File: src/rtl/lifo_cmd_driver.sv
// rtl/lifo_cmd_driver.sv - request/response front end issuing registered push/pop commands to a stack
module lifo_cmd_driver #(
    parameter int DATA_WIDTH   = 4,
    parameter int NUM_ENTRIES  = 8,
    parameter int OPCODE_WIDTH = 2,
    parameter int COUNT_WIDTH  = 4
) (
    input  logic                               clk,
    input  logic                               reset,
    input  logic                               req_valid,
    output logic                               req_ready,
    input  logic [OPCODE_WIDTH-1:0]            req_op,
    input  logic [DATA_WIDTH-1:0]              req_data,
    output logic                               rsp_valid,
    output logic [DATA_WIDTH-1:0]              rsp_data,
    output logic                               rsp_err,
    output logic                               rsp_last,
    output logic [OPCODE_WIDTH+DATA_WIDTH-1:0] lifo_vector,
    input  logic [DATA_WIDTH-1:0]              lifo_data,
    output logic [COUNT_WIDTH-1:0]             count
);

    typedef enum logic [2:0] {
        IDLE,
        PUSH,
        POP,
        WAIT,
        ERR
    } state_t;

    localparam logic [OPCODE_WIDTH-1:0] OP_NOP   = OPCODE_WIDTH'(0);
    localparam logic [OPCODE_WIDTH-1:0] OP_POP   = OPCODE_WIDTH'(1);
    localparam logic [OPCODE_WIDTH-1:0] OP_PUSH  = OPCODE_WIDTH'(2);
    localparam logic [OPCODE_WIDTH-1:0] OP_FLUSH = OPCODE_WIDTH'(3);

    localparam logic [COUNT_WIDTH-1:0] FULL  = COUNT_WIDTH'(NUM_ENTRIES);
    localparam logic [COUNT_WIDTH-1:0] EMPTY = '0;
    localparam logic [COUNT_WIDTH-1:0] ONE   = COUNT_WIDTH'(1);

    localparam logic [OPCODE_WIDTH+DATA_WIDTH-1:0] VEC_NOP = '0;
    localparam logic [OPCODE_WIDTH+DATA_WIDTH-1:0] VEC_POP = {OP_POP, {DATA_WIDTH{1'b0}}};

    state_t                              state, state_nxt;
    logic [COUNT_WIDTH-1:0]              count_nxt;
    logic                                flush, flush_nxt;
    logic [OPCODE_WIDTH+DATA_WIDTH-1:0]  vector_nxt;
    logic                                rsp_valid_nxt;
    logic                                rsp_err_nxt;
    logic                                rsp_last_nxt;
    logic [DATA_WIDTH-1:0]               rsp_data_nxt;

    // Requests are only taken while idle; every operation returns here.
    assign req_ready = (state == IDLE);

    // State, occupancy, stack command and response registers.
    always_ff @(posedge clk) begin
        if (reset) begin
            state       <= IDLE;
            count       <= '0;
            flush       <= 1'b0;
            lifo_vector <= '0;
            rsp_valid   <= 1'b0;
            rsp_err     <= 1'b0;
            rsp_last    <= 1'b0;
            rsp_data    <= '0;
        end else begin
            state       <= state_nxt;
            count       <= count_nxt;
            flush       <= flush_nxt;
            lifo_vector <= vector_nxt;
            rsp_valid   <= rsp_valid_nxt;
            rsp_err     <= rsp_err_nxt;
            rsp_last    <= rsp_last_nxt;
            rsp_data    <= rsp_data_nxt;
        end
    end

    // Next-state logic; the command and response are computed one cycle
    // ahead so they appear registered in the state they belong to.
    always_comb begin
        state_nxt     = state;
        count_nxt     = count;
        flush_nxt     = flush;
        vector_nxt    = VEC_NOP;
        rsp_valid_nxt = 1'b0;
        rsp_err_nxt   = 1'b0;
        rsp_last_nxt  = 1'b0;
        rsp_data_nxt  = rsp_data;

        case (state)
            IDLE: begin
                if (req_valid) begin
                    case (req_op)
                        OP_PUSH: begin
                            if (count < FULL) begin
                                state_nxt  = PUSH;
                                vector_nxt = {OP_PUSH, req_data};
                                count_nxt  = count + ONE;
                            end else begin
                                state_nxt     = ERR;
                                rsp_valid_nxt = 1'b1;
                                rsp_err_nxt   = 1'b1;
                                rsp_data_nxt  = '0;
                            end
                        end
                        OP_POP, OP_FLUSH: begin
                            if (count != EMPTY) begin
                                state_nxt  = POP;
                                vector_nxt = VEC_POP;
                                flush_nxt  = (req_op == OP_FLUSH);
                            end else begin
                                // Empty flush reports as a single, final error.
                                state_nxt     = ERR;
                                rsp_valid_nxt = 1'b1;
                                rsp_err_nxt   = 1'b1;
                                rsp_last_nxt  = (req_op == OP_FLUSH);
                                rsp_data_nxt  = '0;
                            end
                        end
                        default: begin
                            state_nxt = IDLE;
                        end
                    endcase
                end
            end
            PUSH: begin
                state_nxt = IDLE;
            end
            POP: begin
                state_nxt = WAIT;
                count_nxt = (count != EMPTY) ? count - ONE : EMPTY;
            end
            WAIT: begin
                // Stack output now reflects the pop issued during POP.
                rsp_valid_nxt = 1'b1;
                rsp_data_nxt  = lifo_data;
                rsp_last_nxt  = flush && (count == EMPTY);
                if (flush && (count != EMPTY)) begin
                    state_nxt  = POP;
                    vector_nxt = VEC_POP;
                end else begin
                    state_nxt = IDLE;
                    flush_nxt = 1'b0;
                end
            end
            ERR: begin
                state_nxt = IDLE;
            end
            default: begin
                state_nxt = IDLE;
                flush_nxt = 1'b0;
            end
        endcase
    end

endmodule

File: config.mk
export PLATFORM = ihp-sg13g2
export DESIGN_NAME = lifo_cmd_driver
export DESIGN_NICKNAME = d
export VERILOG_FILES = /design/src/rtl/lifo_cmd_driver.sv
export SDC_FILE = /design/constraint.sdc
export NUM_CORES = 1
export LEC_CHECK = 0
export BUFFER_PORTS_ARGS = -buffer_cell sg13g2_buf_4
export CORE_MARGIN = 22
export CORE_UTILIZATION = 47
export CTS_CLUSTER_DIAMETER = 120
export DETAILED_ROUTE_END_ITERATION = 10
export PLACE_DENSITY_LB_ADDON = 0.25
export SLEW_MARGIN = 40
export SYNTH_ARGS = -nofsm -noshare
export SYNTH_HDL_FRONTEND = slang
export SYNTH_SLANG_ARGS = --single-unit
File: constraint.sdc
create_clock -name clk -period 1.1 [get_ports clk]
set_input_delay 0.165 -clock clk [delete_from_list [all_inputs] [get_ports clk]]
set_output_delay 0.165 -clock clk [all_outputs]
set_load 0.005 [all_outputs]
File: ihp-sg13g2_excerpts/config.mk
# Some lines of ihp-sg13g2/config.mk
# The design's config.mk overrides what is set with ?=.
export DONT_USE_CELLS += \
sg13g2_lgcp_1 \
sg13g2_sighold \
sg13g2_slgcp_1 \
sg13g2_dfrbp_2
export IO_PLACER_V ?= Metal2
export IO_PLACER_H ?= Metal3
export MIN_ROUTING_LAYER    ?= Metal2
export MAX_ROUTING_LAYER    ?= Metal5
File: ihp-sg13g2_excerpts/tech.lef
# Some lines of ihp-sg13g2/lef/sg13g2_tech.lef
LAYER Metal1
  TYPE ROUTING ;
  DIRECTION HORIZONTAL ;
  PITCH 0.42 ;
  WIDTH 0.16 ;
END Metal1
LAYER Metal2
  TYPE ROUTING ;
  DIRECTION VERTICAL ;
  PITCH 0.48 ;
  WIDTH 0.20 ;
END Metal2
LAYER Metal3
  TYPE ROUTING ;
  DIRECTION HORIZONTAL ;
  PITCH 0.42 ;
  WIDTH 0.20 ;
END Metal3
LAYER Metal4
  TYPE ROUTING ;
  DIRECTION VERTICAL ;
  PITCH 0.48 ;
  WIDTH 0.20 ;
END Metal4
LAYER Metal5
  TYPE ROUTING ;
  DIRECTION HORIZONTAL ;
  PITCH 0.42 ;
  WIDTH 0.20 ;
END Metal5
# Some lines of ihp-sg13g2/lef/sg13g2_stdcell.lef
SITE CoreSite
  CLASS CORE ;
  SIZE 0.48 BY 3.78 ;
END CoreSite
File: ihp-sg13g2_excerpts/setRC.tcl
# Some lines of ihp-sg13g2/setRC.tcl
# kohm/um and pF/um, for estimates until the routed wires are extracted.
set_layer_rc -layer Metal2 -resistance 2.53519E-03 -capacitance 1.69121E-04
set_layer_rc -layer Metal3 -resistance 1.54329E-03 -capacitance 1.82832E-04
set_layer_rc -layer Metal4 -resistance 6.31424E-04 -capacitance 1.66454E-04
set_layer_rc -layer Metal5 -resistance 6.84051E-04 -capacitance 8.57431E-05
set_wire_rc -signal -resistance 2.07259E-03 -capacitance 1.73072E-04
set_wire_rc -clock -resistance 2.48603E-03 -capacitance 1.44812E-04
File: ihp-sg13g2_excerpts/cells.lib
/* An excerpt, not the whole library; the values are those that the flow read. Cells: for some kinds
   of gate, the type with the most total area after synthesis of run 1. Some cells of the worst
   setup path after synthesis of run 1 are included. Delay tables are given for some arcs of that
   path, cut to the rows and columns near its slews and loads. Of an arc's conditions, only those
   that set its delay on the path are kept. Other cells, attributes and tables are omitted. */
/* ihp-sg13g2/lib/sg13g2_stdcell_typ_1p20V_25C.lib */
library (sg13g2_stdcell_typ_1p20V_25C) {
  delay_model : table_lookup;
  capacitive_load_unit (1,pf);
  leakage_power_unit : "1pW";
  time_unit : "1ns";
  voltage_unit : "1V";
  input_threshold_pct_fall : 50;
  input_threshold_pct_rise : 50;
  nom_temperature : 25;
  nom_voltage : 1.2;
  output_threshold_pct_fall : 50;
  output_threshold_pct_rise : 50;
  slew_lower_threshold_pct_fall : 20;
  slew_lower_threshold_pct_rise : 20;
  slew_upper_threshold_pct_fall : 80;
  slew_upper_threshold_pct_rise : 80;
  operating_conditions (sg13g2_stdcell_typ_1p20V_25C) {
    process : 1;
    temperature : 25;
    voltage : 1.2;
  }
  lu_table_template (TIMING_DELAY_7x7ds1) {
    variable_1 : input_net_transition;
    variable_2 : total_output_net_capacitance;
  }
  cell (sg13g2_a21oi_1) {
    area : 9.072;
    cell_leakage_power : 114.477;
    pin (Y) {
      direction : "output";
      function : "!((A1*A2)+B1)";
      max_capacitance : 0.3;
    }
    pin (A1) {
      direction : "input";
      capacitance : 0.00301392;
    }
    pin (A2) {
      direction : "input";
      capacitance : 0.00304949;
    }
    pin (B1) {
      direction : "input";
      capacitance : 0.00287829;
    }
  }
  cell (sg13g2_a221oi_1) {
    area : 14.5152;
    pin (Y) {
      direction : "output";
      function : "!((A1*A2)+(B1*B2)+C1)";
      max_capacitance : 0.3;
      timing () {
        related_pin : "A1";
        timing_sense : negative_unate;
        timing_type : combinational;
        when : "(A2 * B1 * !B2 * !C1)";
        cell_rise (TIMING_DELAY_7x7ds1) {
          index_1 ("0.0186, 0.0966");
          index_2 ("0.001, 0.0234");
          values ( \
            "0.10679, 0.30735", \
            "0.135137, 0.3378" \
          );
        }
      }
    }
    pin (A1) {
      direction : "input";
      capacitance : 0.00296655;
    }
    pin (A2) {
      direction : "input";
      capacitance : 0.00300247;
    }
    pin (B1) {
      direction : "input";
      capacitance : 0.00292453;
    }
    pin (B2) {
      direction : "input";
      capacitance : 0.00302059;
    }
    pin (C1) {
      direction : "input";
      capacitance : 0.0028559;
    }
  }
  cell (sg13g2_and2_1) {
    area : 9.072;
    cell_leakage_power : 137.61;
    pin (X) {
      direction : "output";
      function : "(A*B)";
      max_capacitance : 0.3;
    }
    pin (A) {
      direction : "input";
      capacitance : 0.00254256;
    }
    pin (B) {
      direction : "input";
      capacitance : 0.00253612;
    }
  }
  cell (sg13g2_buf_2) {
    area : 9.072;
    pin (X) {
      direction : "output";
      function : "A";
      max_capacitance : 0.6;
      timing () {
        related_pin : "A";
        timing_sense : positive_unate;
        timing_type : combinational;
        cell_fall (TIMING_DELAY_7x7ds1) {
          index_1 ("0.0186, 0.0966, 0.174");
          index_2 ("0.001, 0.0468");
          values ( \
            "0.0610477, 0.122568", \
            "0.0973287, 0.160149", \
            "0.121182, 0.185907" \
          );
        }
      }
    }
    pin (A) {
      direction : "input";
      capacitance : 0.00261926;
    }
  }
  cell (sg13g2_dfrbpq_1) {
    area : 48.9888;
    cell_leakage_power : 510.516;
    pin (Q) {
      direction : "output";
      function : "IQ";
      max_capacitance : 0.3;
      timing () {
        related_pin : "CLK";
        timing_sense : non_unate;
        timing_type : rising_edge;
        cell_fall (TIMING_DELAY_7x7ds1) {
          index_1 ("0.0186, 0.0966");
          index_2 ("0.001, 0.0234");
          values ( \
            "0.154285, 0.209118", \
            "0.191894, 0.246853" \
          );
        }
      }
    }
    pin (CLK) {
      direction : "input";
      capacitance : 0.00276968;
    }
    pin (D) {
      direction : "input";
      capacitance : 0.00141962;
    }
    pin (RESET_B) {
      direction : "input";
      capacitance : 0.00508666;
    }
    ff (IQ,IQN) {
      clear : "RESET_B'";
      clocked_on : "CLK";
      next_state : "D";
    }
  }
  cell (sg13g2_mux2_1) {
    area : 18.144;
    pin (X) {
      direction : "output";
      function : "(!S*A0)+(S*A1)";
      max_capacitance : 0.3;
      timing () {
        related_pin : "S";
        timing_sense : negative_unate;
        timing_type : combinational;
        when : "(A0 * !A1)";
        cell_fall (TIMING_DELAY_7x7ds1) {
          index_1 ("0.0966, 0.174, 0.3294");
          index_2 ("0.001, 0.0234, 0.039");
          values ( \
            "0.171992, 0.237997, 0.274246", \
            "0.193266, 0.259153, 0.295551", \
            "0.223782, 0.289763, 0.326061" \
          );
        }
      }
    }
    pin (A0) {
      direction : "input";
      capacitance : 0.00278055;
    }
    pin (A1) {
      direction : "input";
      capacitance : 0.00288461;
    }
    pin (S) {
      direction : "input";
      capacitance : 0.00505031;
    }
  }
  cell (sg13g2_nor2_1) {
    area : 7.2576;
    cell_leakage_power : 82.9235;
    pin (Y) {
      direction : "output";
      function : "!(A+B)";
      max_capacitance : 0.3;
    }
    pin (A) {
      direction : "input";
      capacitance : 0.00304068;
    }
    pin (B) {
      direction : "input";
      capacitance : 0.00291906;
    }
  }
  cell (sg13g2_o21ai_1) {
    area : 9.072;
    cell_leakage_power : 126.64;
    pin (Y) {
      direction : "output";
      function : "!((A1+A2)*B1)";
      max_capacitance : 0.3;
    }
    pin (A1) {
      direction : "input";
      capacitance : 0.00337155;
    }
    pin (A2) {
      direction : "input";
      capacitance : 0.0033406;
    }
    pin (B1) {
      direction : "input";
      capacitance : 0.00320963;
    }
  }
  cell (sg13g2_or4_1) {
    area : 14.5152;
    pin (X) {
      direction : "output";
      function : "(A+B+C+D)";
      max_capacitance : 0.3;
      timing () {
        related_pin : "A";
        timing_sense : positive_unate;
        timing_type : combinational;
        cell_fall (TIMING_DELAY_7x7ds1) {
          index_1 ("0.0186, 0.0966");
          index_2 ("0.001, 0.0234, 0.039");
          values ( \
            "0.186325, 0.273292, 0.314355", \
            "0.21251, 0.299456, 0.341238" \
          );
        }
      }
    }
    pin (A) {
      direction : "input";
      capacitance : 0.00258785;
    }
    pin (B) {
      direction : "input";
      capacitance : 0.00249715;
    }
    pin (C) {
      direction : "input";
      capacitance : 0.00246439;
    }
    pin (D) {
      direction : "input";
      capacitance : 0.00238229;
    }
  }
}
## Use of the excerpt's cells after synthesis of run 1

Cells by type:

| library cell | number | area (um^2) |
|---|---|---|
| dfrbpq_1 | 21 | 1028.8 |
| nor2_1 | 16 | 116.1 |
| and2_1 | 9 | 81.6 |
| a21oi_1 | 7 | 63.5 |
| o21ai_1 | 6 | 54.4 |
| a221oi_1 | 3 | 43.5 |
| mux2_1 | 2 | 36.3 |
| or4_1 | 2 | 29.0 |
| buf_2 | 1 | 9.1 |
| types not in the excerpt (23) | 44 | 438.9 |
| all cells | 111 | 1901.3 |

## Worst setup path after synthesis of run 1, arc by arc

No wires, ideal clock.

- Path type: reg2reg
- Clock arrival at the launching flip-flop: 0.0000 ns

Arcs:

| library cell | arc | edges | slew at the input (ns) | fanout | load capacitance (pF) | arc delay (ns) | output arrival (ns) |
|---|---|---|---|---|---|---|---|
| dfrbpq_1 | CLK to Q | rise to fall | 0.0000 | 2 | 0.0086 | 0.1638 | 0.1638 |
| buf_4 | A to X | fall to fall | 0.0361 | 9 | 0.0273 | 0.0892 | 0.2530 |
| or4_1 | A to X | fall to fall | 0.0360 | 1 | 0.0026 | 0.1983 | 0.4512 |
| buf_2 | A to X | fall to fall | 0.0409 | 7 | 0.0207 | 0.0980 | 0.5493 |
| a221oi_1 | A1 to Y | fall to rise | 0.0448 | 1 | 0.0051 | 0.1531 | 0.7024 |
| mux2_1 | S to X | rise to fall | 0.1344 | 1 | 0.0028 | 0.1878 | 0.8902 |
| nor2_1 | B to Y | fall to rise | 0.0351 | 1 | 0.0014 | 0.0427 | 0.9330 |

- Arrival: 0.9330 ns
- Required time: 0.9778 ns
- Setup slack: 0.0449 ns

==> metrics.md, run 1 <==
| Metric | Value |
|---|---|
| Reg-to-reg critical path startpoint | state[2]$_SDFFE_PP0P_ |
| # Max-Cap Violations | 0 |
| Routed Antenna Nets | 0 |
| Initial antenna violation count | 0 |
| Initial Util | 0.496 |
| CP Cell Sequence | nor3_2 -> buf_2 -> a221oi_1 -> a221oi_1 -> mux2_1 -> nor2_1 |
| # clock sinks | 21 |
| Tcrit/Tclk final | 0.951 |
| CTS tree | built |
| Hold Vio Cnt, Final | 0 |
| H-tree Lvls | 2 |
| Synth-to-layout area growth | 36.5% |
| Synthesis Warnings | 1 |
| WL final | about 3800 µm |
| Maximum VDD drop | 4280 µV |
| Vias per cell | 5.25 |
| Comb power frac | 0.099 |
| Hold Crit Depth | 2 |
| Root Buffer | buf_2 |
| Post-Synthesis Cell Area | about 1900 µm² |
| Most frequent CP cell | a221oi_1 |
| Total power draw | approximately 1.5 mW |
| Vias | 930 |
| N_taps | 0 |
| CP max FO | 6 |
| Worst-Margin Slew | 207 ps |
| LEAKAGE | a little over 90 nW |
| Hold wc startpoint | req_data[3] |
| # IOs | 31 |
| Final setup fails | 0 |
| Max-fanout violation count | 0 |
| Crit path kind | reg2reg |
| Final setup TNS | 0 ps |
| Crit path DAT | ~1100 ps |
| Max-slew headroom | 0.917 |
| CP endpoint kind | flop |
| Syn Inst Count | ~110 |
| Placed cell area | about 2500 µm² |
| Int Power | 1.22 mW |
| Worst EP required | between 1000 and 1500 ps |
| Fillers | 200 |
| Clock skew | between 7 and 8 ps |
| Routed wl Metal4 | 123 µm |
| CP peak stage delay | 230 ps |
| Clock latency on the worst-skew pair | 190 ps |
| Routed length on Metal3 | 1640 µm |
| Sequential share of the synthesized area | 0.541 |
| Die X-Extent | 108 µm |
| Sw frac | 0.165 |
| Die area | 11,600 µm² |
| Largest net degree at the start of global routing | 9 |
| Clock-pin slew on the worst setup and hold paths | 70 ps |
| Ratio of cells with drive above 1 in the final layout | 0.266 |
| RSZ-0062 raised after global routing | true |
| Final min period | 1050 ps |
| Core area | 3830 µm² |
| 1st-iter DRT viols | 60 |
| Site Rows | 16 |
| Fmax | between 900 and 1000 MHz |
| WL/cell | 21.6 µm |
| WP buf/inv | 1 |
| Worst Setup SP | state[2]$_SDFFE_PP0P_ |
| Finished Cell Area | between 2000 and 3000 µm² |
| Netlist cell types | 32 |
| CTS max path bufs | 2 |
| WP depth | 6 |
| FF-to-FF path depth | 6 |
| Die height | around 110 µm |
| NumNets Final | ~190 |
| PwrDens | 563 nW/µm² |
| Post-layout util | 0.678 |
| Critical-path top delay cell | dfrbpq_2 |
| Hold Path Class | in2reg |
| Ant. Diodes | 0 |
| Delay-heaviest family, CP | flip-flops |
| WHS | 117 ps |
| Input/output buffers | 30 |
| Drc violations | 0 |
| Reg power frac | 0.722 |
| Cts-stage hold buffer count | 0 |
| Vias in the first global route | approximately 920 |
| Syn avg cell area | 17.1 µm² |
| Sw power | between 0.2 and 0.25 mW |
| Detailed-router iteration count before antenna repair | 4 |
| Metal2 WL | 2050 µm |
| CTS Buf Count | 5 |
| Clk network pwr share | 0.179 |
| Final GP Congestion | between 0.5 and 0.6 |
| GRT Residual Overflow | 0 |
| Synthesis-stage register bit count | 21 |
| Slew Limit Fails | 0 |
| Hpwl dp | 3110 µm |
| All-Layer GR Usage | 0.0486 |
| Startpoint Class | flop |
| First-pass GRT wire length | 5860 µm |
| Status | finished, final reports clean |
| Top layer in use | Metal4 |
-- what timing repair did --
item,CTS,global route
setup endpoints to repair,0,10
setup buffers,0,0
gates resized for setup,0,6
-- cell families after synthesis --
kind of cell	count (synthesis)	share of synthesized area
buffers and inverters	10	0.0458
AOI/OAI and AO/OA	21	0.114
xor gates and xnor gates	1	0.00763
muxes	2	0.0191
DFF	21	0.541
other	1	0.00382
and+or+nand+nor	55	0.268
-- stage by stage --
| stage | instances | worst slack [ps] |
|---|---|---|
| CTS | 177 | 7.09 |
| detailed placement | 169 | 37.1 |
| global placement | 169 | 73.2 |
| floorplan | 131 | 44.9 |
| finish | 177 | 54.3 |
| global route | 177 | -12.7 |
-- layout by cell type, fill, tap and decap left out, types with 2 or more instances in the layout --
cell	n
buf_4	30
tiehi	21
dfrbpq_1	20
nor2_1	15
buf_1	11
inv_1	9
and2_1	9
a21oi_1	7
o21ai_1	6
buf_2	6
nand2_1	5
a22oi_1	4
nor2b_1	3
nand4_1	3
a221oi_1	3
nor3_2	2
nand2_2	2
or2_2	2
or4_1	2
nor3_1	2
nand3_1	2
mux2_1	2
-- Yosys cell counts --
| master | number | area share |
|---|---|---|
| dfrbpq_1 | 21 | 0.54 |
| nor2_1 | 16 | 0.061 |
| and2_1 | 9 | 0.043 |
| a21oi_1 | 7 | 0.033 |
| inv_1 | 6 | 0.017 |
| nand2_1 | 6 | 0.023 |
| o21ai_1 | 6 | 0.029 |
| a22oi_1 | 4 | 0.023 |
| a221oi_1 | 3 | 0.023 |
| nand4_1 | 3 | 0.017 |
| nor2b_1 | 3 | 0.014 |
| nor3_1 | 3 | 0.014 |
| mux2_1 | 2 | 0.019 |
| nand3_1 | 2 | 0.0095 |
| or2_2 | 2 | 0.011 |
| or4_1 | 2 | 0.015 |
| a21o_1 | 1 | 0.0067 |
| and4_1 | 1 | 0.0076 |
| buf_1 | 1 | 0.0038 |
| buf_2 | 1 | 0.0048 |
| buf_4 | 1 | 0.0076 |
| buf_8 | 1 | 0.012 |
| nand2_2 | 1 | 0.0057 |
| nand2b_1 | 1 | 0.0048 |
| nand2b_2 | 1 | 0.0076 |
| nand3b_1 | 1 | 0.0067 |
| nor2b_2 | 1 | 0.0067 |
| nor3_2 | 1 | 0.0086 |
| or2_1 | 1 | 0.0048 |
| or3_1 | 1 | 0.0067 |
| tiehi | 1 | 0.0038 |
| xnor2_1 | 1 | 0.0076 |
-- layout make-up --
cell class / instances / area [µm²] / share of cell area
clock buffer: 5 / 45.4 / 0.0175
clock inverter: 3 / 16.3 / 0.00629
inverter: 6 / 32.7 / 0.0126
multi-input combinational: 79 / 795 / 0.306
sequential: 21 / 1030 / 0.397
tie: 21 / 152 / 0.0587
timing repair buffer: 42 / 524 / 0.202
-- flip-flops by register name, summed over array words and instances, names as in the netlist --
| signal | count |
|---|---|
| rsp_data | 4 |
| count | 4 |
| lifo_vector | 6 |
| rsp_last | 1 |
| flush | 1 |
| state | 3 |
| rsp_err | 1 |
| rsp_valid | 1 |
-- power by group through the flow --
stage | Combinational, mW | Clock, mW | Sequential [mW]
floorplan | 0.0785 | 0 | 1.07
finish | 0.144 | 0.262 | 1.05
global route | 0.160 | 0.311 | 1.05
global placement | 0.138 | 0 | 1.07
CTS | 0.142 | 0.273 | 1.05
detailed placement | 0.141 | 0 | 1.07
-- path summary, 6_finish.rpt --
check	endpoint	slack, ps
worst max-delay path	flush$_SDFFE_PP0P_	50
worst min-delay path	lifo_vector[3]$_SDFF_PP0_	120
worst max register to register	flush$_SDFFE_PP0P_	50
worst min register to register	rsp_data[2]$_SDFFE_PP0P_	320
-- layer usage --
metal,global-route usage,vias to the layer above
Metal1,-,511
Metal3,0.0747,24
Metal5,0,-
Metal2,0.126,395
Metal4,0,0
Power figures use the tool's default switching activity.
==> inputs of run 2 (changes only) <==
--- a/config.mk
+++ b/config.mk
@@ -10,6 +10,7 @@
 export CORE_UTILIZATION = 47
 export CTS_CLUSTER_DIAMETER = 120
 export DETAILED_ROUTE_END_ITERATION = 10
+export GPL_ROUTABILITY_DRIVEN = 0
 export PLACE_DENSITY_LB_ADDON = 0.25
 export SLEW_MARGIN = 40
 export SYNTH_ARGS = -nofsm -noshare
==> constraint.sdc (replaced) <==
create_clock -name clk -period 0.9 [get_ports clk]
set_input_delay 0.135 -clock clk [delete_from_list [all_inputs] [get_ports clk]]
set_output_delay 0.135 -clock clk [all_outputs]
set_load 0.005 [all_outputs]
==> metrics.md, run 2 (same netlist as run 1, synthesis figures left out) <==
| Metric | Value |
|---|---|
| Sw frac | 0.171 (+0.00645) |
| Worst-Margin Slew | 205 ps (-2.31 ps) |
| Finished Cell Area | 2950 µm² (+14%) |
| All-Layer GR Usage | 0.0527 (+0.00412) |
| Sw power | 0.318 mW (+32%) |
| NumNets Final | 216 (+14%) |
| First-pass GRT wire length | 6350 µm (+8.4%) |
| Input/output buffers | 30 (unchanged) |
| Worst EP required | 970 ps (-190 ps) |
| Largest register FFs | 6 (unchanged) |
| Cts-stage hold buffer count | 0 (unchanged) |
| Clock latency on the worst-skew pair | 190 ps (about the same) |
| Final setup fails | 21 (+21) |
| Status | complete, but fails checks |
| Ant. Diodes | 0 (unchanged) |
| CP max FO | 4 (-2) |
| Reg power frac | 0.693 (-0.029) |
| Initial Util | 0.496 (unchanged) |
| Top reg by flops | lifo_vector |
| Maximum VDD drop | 4380 µV (+2.3%) |
| Max-slew headroom | 0.918 (+0.000923) |
| Synth-to-layout area growth | 55.2% |
| Failing checks | setup timing |
| Site Rows | 16 (unchanged) |
| Post-route setup slack | -168 ps (-223 ps) |
| Clock skew | 9.53 ps (+2.33 ps) |
| Die height | 108 µm (unchanged) |
| Hold wc startpoint | req_data[2] |
| Metal2 WL | 2690 µm (+31%) |
| Hold Path Class | in2reg |
| H-tree Lvls | 2 (unchanged) |
| GRT Residual Overflow | 0 (unchanged) |
| Initial antenna violation count | 0 (unchanged) |
| Crit path DAT | 1140 ps (+30 ps) |
| Slew Limit Fails | 0 (unchanged) |
| # clock sinks | 21 (unchanged) |
| Drc violations | 0 (unchanged) |
| PwrDens | 631 nW/µm² (+12%) |
| Clk network pwr share | 0.169 (-0.010) |
| # Max-Cap Violations | 0 (unchanged) |
| CTS tree | built |
| Vias | 1,042 (+12%) |
| Routed wl Metal4 | 194 µm (+58%) |
| Max-fanout violation count | 0 (unchanged) |
| Non-filler cells, final | 204 (+15%) |
| Startpoint Class | flop |
| Pre-CTS setup slack | -86.8 ps (-124 ps) |
| Commonest non-fill, non-tap cell in the layout | buf_4 |
| Comb power frac | 0.138 (+0.039) |
| Die area | 11,600 µm² (unchanged) |
| Clock-pin slew on the worst setup and hold paths | 70 ps (about the same) |
| Routed Antenna Nets | 0 (unchanged) |
| Largest net degree at the start of global routing | 9 (unchanged) |
| Worst Setup SP | count[0]$_SDFFE_PP0P_ |
| Root Buffer | buf_2 |
| Post-layout util | 0.770 (+0.0923) |
| CP endpoint kind | flop |
| Dpl cells | 186 (+10%) |
| Fillers | 160 (-20%) |
| Core area | 3830 µm² (unchanged) |
| 1st-iter DRT viols | 103 (+72%) |
| Detailed-router iteration count before antenna repair | 4 (unchanged) |
| Hpwl dp | 3090 µm (-0.58%) |
| Reg-to-reg critical path startpoint | count[0]$_SDFFE_PP0P_ |
| Final min period | 1070 ps (+22.6 ps) |
| Tcrit/Tclk final | 1.19 (+0.236) |
| Fmax | 936 MHz (-2.1%) |
| Hold Vio Cnt, Final | 0 (unchanged) |
| Int Power | 1.54 mW (+26%) |
| RSZ-0062 raised after global routing | true |
| Ratio of cells with drive above 1 in the final layout | 0.348 (+0.0825) |
| # IOs | 31 (unchanged) |
| WL/cell | 21.6 µm (about the same) |
| LEAKAGE | 79.7 nW (-13%) |
| Vias in the first global route | 1,021 (+10%) |
| Most frequent cells in the layout | buf_4, buf_1, tiehi |
| Crit path kind | reg2reg |
| WL final | 4400 µm (+15%) |
| Biggest regs | lifo_vector x6, count x4, rsp_data x4 |
| CTS max path bufs | 2 (unchanged) |
| Die X-Extent | 108 µm (unchanged) |
| Placed cell area | 2670 µm² (+6.1%) |
| CTS Buf Count | 5 (unchanged) |
| N_taps | 0 (unchanged) |
| Routed length on Metal3 | 1520 µm (-7.7%) |
| Vias per cell | 5.11 (-2.8%) |
run 2: metrics by stage:
step / TNS, ps / total power [mW] / hold slack, ps
after detailed placement: -730 / 1.50 / 291
after global routing: -3110 / 1.93 / 64.5
after CTS: -908 / 1.82 / 84.0
after global placement: -345 / 1.50 / 291
after floorplan: -705 / 1.41 / 188
final: -1820 / 1.86 / 92.6
run 2: power groups by stage:
stage	Sequential, mW	Clock (mW)	Combinational, mW
finish	1.29	0.314	0.257
CTS	1.29	0.329	0.204
detailed placement	1.31	0	0.191
floorplan	1.31	0	0.0995
global route	1.29	0.364	0.278
global placement	1.31	0	0.186
run 2: metal layers:
layer | global-route usage | vias up | share of wire
Metal2 | 0.157 | 435 | 0.61
Metal5 | 0 | - | 0
Metal3 | 0.0666 | 41 | 0.34
Metal4 | 0 | 0 | 0.044
Metal1 | - | 566 | -
run 2: repair_timing:
| item | CTS | global route |
|---|---|---|
| pin swaps | 15 | 9 |
| cloned | 0 | 0 |
| setup buffers | 7 | 6 |
| setup endpoints to repair | 20 | 24 |
| resized for setup | 6 | 17 |
run 2: worst paths after layout:
check                               to  depth (start not counted)  slack (ps)
min reg2reg   rsp_data[0]$_SDFFE_PP0P_                          2         330
min          lifo_vector[2]$_SDFF_PP0_                          2          90
max                 flush$_SDFFE_PP0P_                          6        -170
max reg2reg         flush$_SDFFE_PP0P_                          6        -170
run 2: cell type report:
class	instances	area (µm²)	share of cell area
Inverter	6	32.7	0.0111
Sequential cell	21	1040	0.352
Clock buffer	5	45.4	0.0154
Tie cell	21	152	0.0517
Clock inverter	3	16.3	0.00554
Multi-Input combinational cell	79	840	0.285
Timing Repair Buffer	69	824	0.279
run 2: critical path: stages, from the launching register on:
cell and delay (ps):
dfrbpq_2 210, or4_1 130, buf_1 100, nand2_2 50, a221oi_1 190, mux2_1 200
nor2_1 50
==> inputs of run 3 (changes only) <==
--- a/config.mk
+++ b/config.mk
@@ -11,7 +11,7 @@
 export CTS_CLUSTER_DIAMETER = 120
 export DETAILED_ROUTE_END_ITERATION = 10
 export GPL_ROUTABILITY_DRIVEN = 0
-export PLACE_DENSITY_LB_ADDON = 0.25
+export PLACE_DENSITY = 0.76
 export SLEW_MARGIN = 40
 export SYNTH_ARGS = -nofsm -noshare
 export SYNTH_HDL_FRONTEND = slang
==> metrics.md, run 3 (same netlist as run 1, synthesis figures left out) <==
| Metric | Value |
|---|---|
| Status | complete, but fails checks |
| Failing checks | setup timing |
| # Max-Cap Violations | 0 (unchanged) |
| Int Power | 1.53 mW (-0.74%) |
| CTS tree | built |
| # clock sinks | 21 (unchanged) |
| Clock-pin slew on the worst setup and hold paths | 70 ps (about the same) |
| Biggest regs | lifo_vector x6, count x4, rsp_data x4 |
| Hold Crit Depth | 2 (unchanged) |
| Initial antenna violation count | 0 (unchanged) |
| Die X-Extent | 108 µm (unchanged) |
| CTS max path bufs | 2 (unchanged) |
| CP endpoint kind | flop |
| Clock latency on the worst-skew pair | 200 ps (about the same) |
| Routed Antenna Nets | 0 (unchanged) |
| Startpoint Class | flop |
| CP max FO | 4 (unchanged) |
| Ratio of cells with drive above 1 in the final layout | 0.353 (+0.00519) |
| Ant. Diodes | 0 (unchanged) |
| Vias in the first global route | 1,056 (+3.4%) |
| Detailed-router iteration count before antenna repair | 4 (unchanged) |
| Vias per cell | 4.92 (-3.8%) |
| Largest register FFs | 6 (unchanged) |
| Comb power frac | 0.126 (-0.012) |
| Site Rows | 16 (unchanged) |
| CTS Buf Count | 5 (unchanged) |
| N_taps | 0 (unchanged) |
| # IOs | 31 (unchanged) |
| Pre-CTS setup slack | -123 ps (-35.9 ps) |
| Fmax | 995 MHz (+6.3%) |
| Worst-Margin Slew | 169 ps (-35.5 ps) |
| Critical-path top delay cell | or4_1 |
| First-pass GRT wire length | 6550 µm (+3.2%) |
| Max-fanout violation count | 0 (unchanged) |
| WHS | 77.5 ps (-15.1 ps) |
| Largest net degree at the start of global routing | 9 (unchanged) |
| Clk network pwr share | 0.172 (+0.003) |
| Sw power | 0.307 mW (-3.6%) |
| Sw frac | 0.167 (-0.00407) |
| Initial Util | 0.496 (unchanged) |
| Most frequent cells in the layout | buf_4, buf_1, tiehi |
| Post-layout util | 0.764 (-0.00568) |
| Commonest non-fill, non-tap cell in the layout | buf_4 |
| Die area | 11,600 µm² (unchanged) |
| Fillers | 165 (+3.1%) |
| Slew Limit Fails | 0 (unchanged) |
| Hold Path Class | in2reg |
| Metal2 WL | 2430 µm (-9.7%) |
| Core area | 3830 µm² (unchanged) |
| Max-slew headroom | 0.932 (+0.0142) |
| WL final | 4030 µm (-8.5%) |
| Reg power frac | 0.702 (+0.009) |
| GRT Residual Overflow | 0 (unchanged) |
| Hold EP | count[3]$_SDFFE_PP0P_ |
| LEAKAGE | 79.8 nW (about the same) |
| Hpwl dp | 3210 µm (+3.6%) |
| CP peak stage delay | 250 ps (+40 ps) |
| Root Buffer | buf_2 |
| Tcrit/Tclk final | 1.12 (-0.0708) |
| Cts-stage hold buffer count | 0 (unchanged) |
| WL/cell | 20.0 µm (-7.1%) |
| Crit path kind | reg2reg |
| Clock skew | 6.69 ps (-2.84 ps) |
| Reg-to-reg critical path startpoint | count[0]$_SDFFE_PP0P_ |
| R2r setup slk | -100 ps (+60 ps) |
| Die height | 108 µm (unchanged) |
| FF-to-FF path depth | 4 (-2) |
| All-Layer GR Usage | 0.0542 (+0.00150) |
| Crit path DAT | 1090 ps (-50 ps) |
| Final setup TNS | -799 ps (+1020 ps) |
| Total power draw | 1.84 mW (-1.2%) |
| PwrDens | 628 nW/µm² (-0.49%) |
| RSZ-0062 raised after global routing | true |
| H-tree Lvls | 2 (unchanged) |
| Routed length on Metal3 | 1480 µm (-2.2%) |
| Synth-to-layout area growth | 54.0% |
| Vias | 988 (-5.2%) |
| Final setup fails | 17 (-19%) |
| NumNets Final | 213 (-1.4%) |
| 1st-iter DRT viols | 87 (-16%) |
| Routed wl Metal4 | 114 µm (-41%) |
| End of the worst register-to-register path | flush$_SDFFE_PP0P_ |
| Worst EP required | 990 ps (+20 ps) |
| Drc violations | 0 (unchanged) |
| Post-route setup slack | -105 ps (+63.7 ps) |
| Final min period | 1000 ps (-63.7 ps) |
| CP Cell Sequence | or4_1 -> a221oi_1 -> mux2_1 -> nor2_2 |
| Input/output buffers | 30 (unchanged) |
| Maximum VDD drop | 3340 µV (-24%) |
| Top reg by flops | lifo_vector |
| Hold Vio Cnt, Final | 0 (unchanged) |
| Hold wc startpoint | reset |
==> run 3: changes by cell type in the layout (fill, tap and decap cells not counted), sizes merged <==
cell / change
buf: -3
==> run 3: cell type report <==
type / count / area [µm²] / area share
Sequential cell: 21 / 1040 / 0.356
Multi-Input combinational cell: 79 / 831 / 0.284
Timing Repair Buffer: 66 / 809 / 0.276
Tie cell: 21 / 152 / 0.0520
Clock buffer: 5 / 45.4 / 0.0155
Inverter: 6 / 32.7 / 0.0112
Clock inverter: 3 / 16.3 / 0.00558
==> run 3: worst max-delay path by stage <==
stage,to,slack [ps],startpoint
2_1_floorplan,flush$_SDFFE_PP0P_,-120,count[0]$_SDFFE_PP0P_
3_3_place_gp,flush$_SDFFE_PP0P_,-50,count[3]$_SDFFE_PP0P_
3_5_place_dp,flush$_SDFFE_PP0P_,-120,count[3]$_SDFFE_PP0P_
4_1_cts,flush$_SDFFE_PP0P_,-100,count[0]$_SDFFE_PP0P_
5_1_grt,flush$_SDFFE_PP0P_,-160,count[0]$_SDFFE_PP0P_
6_report,flush$_SDFFE_PP0P_,-100,count[0]$_SDFFE_PP0P_
==> run 3: layer usage <==
metal,vias up,track usage,part of all wire
Metal1,558,-,-
Metal2,414,0.159,0.60
Metal3,16,0.0682,0.37
Metal4,0,0.00263,0.028
Metal5,-,0,0
==> run 3: what timing repair did <==
item	in CTS	in global routing
resized for setup	19	8
endpoints found under the setup margin	21	22
pin swaps	14	8
setup buffers	1	1
==> run 3: power by group through the flow <==
stage,clock [mW],combinational [mW],sequential (mW)
floorplan,0,0.0995,1.31
global placement,0,0.188,1.31
detailed placement,0,0.193,1.31
CTS,0.329,0.212,1.29
global route,0.372,0.253,1.29
finish,0.316,0.231,1.29
==> run 3: metrics by stage <==
step,instance area [µm²],instances
CTS,2860,200
finish,2930,201
detailed placement,2700,191
floorplan,2070,131
global placement,2700,191
global route,2930,201
==> run 3: worst max-delay path: cells and delay by family, from the launching register on <==
family | cells | cell delay, ps
compound gates | 1 | 190
flops | 1 | 200
simple gates | 2 | 290
mux | 1 | 210
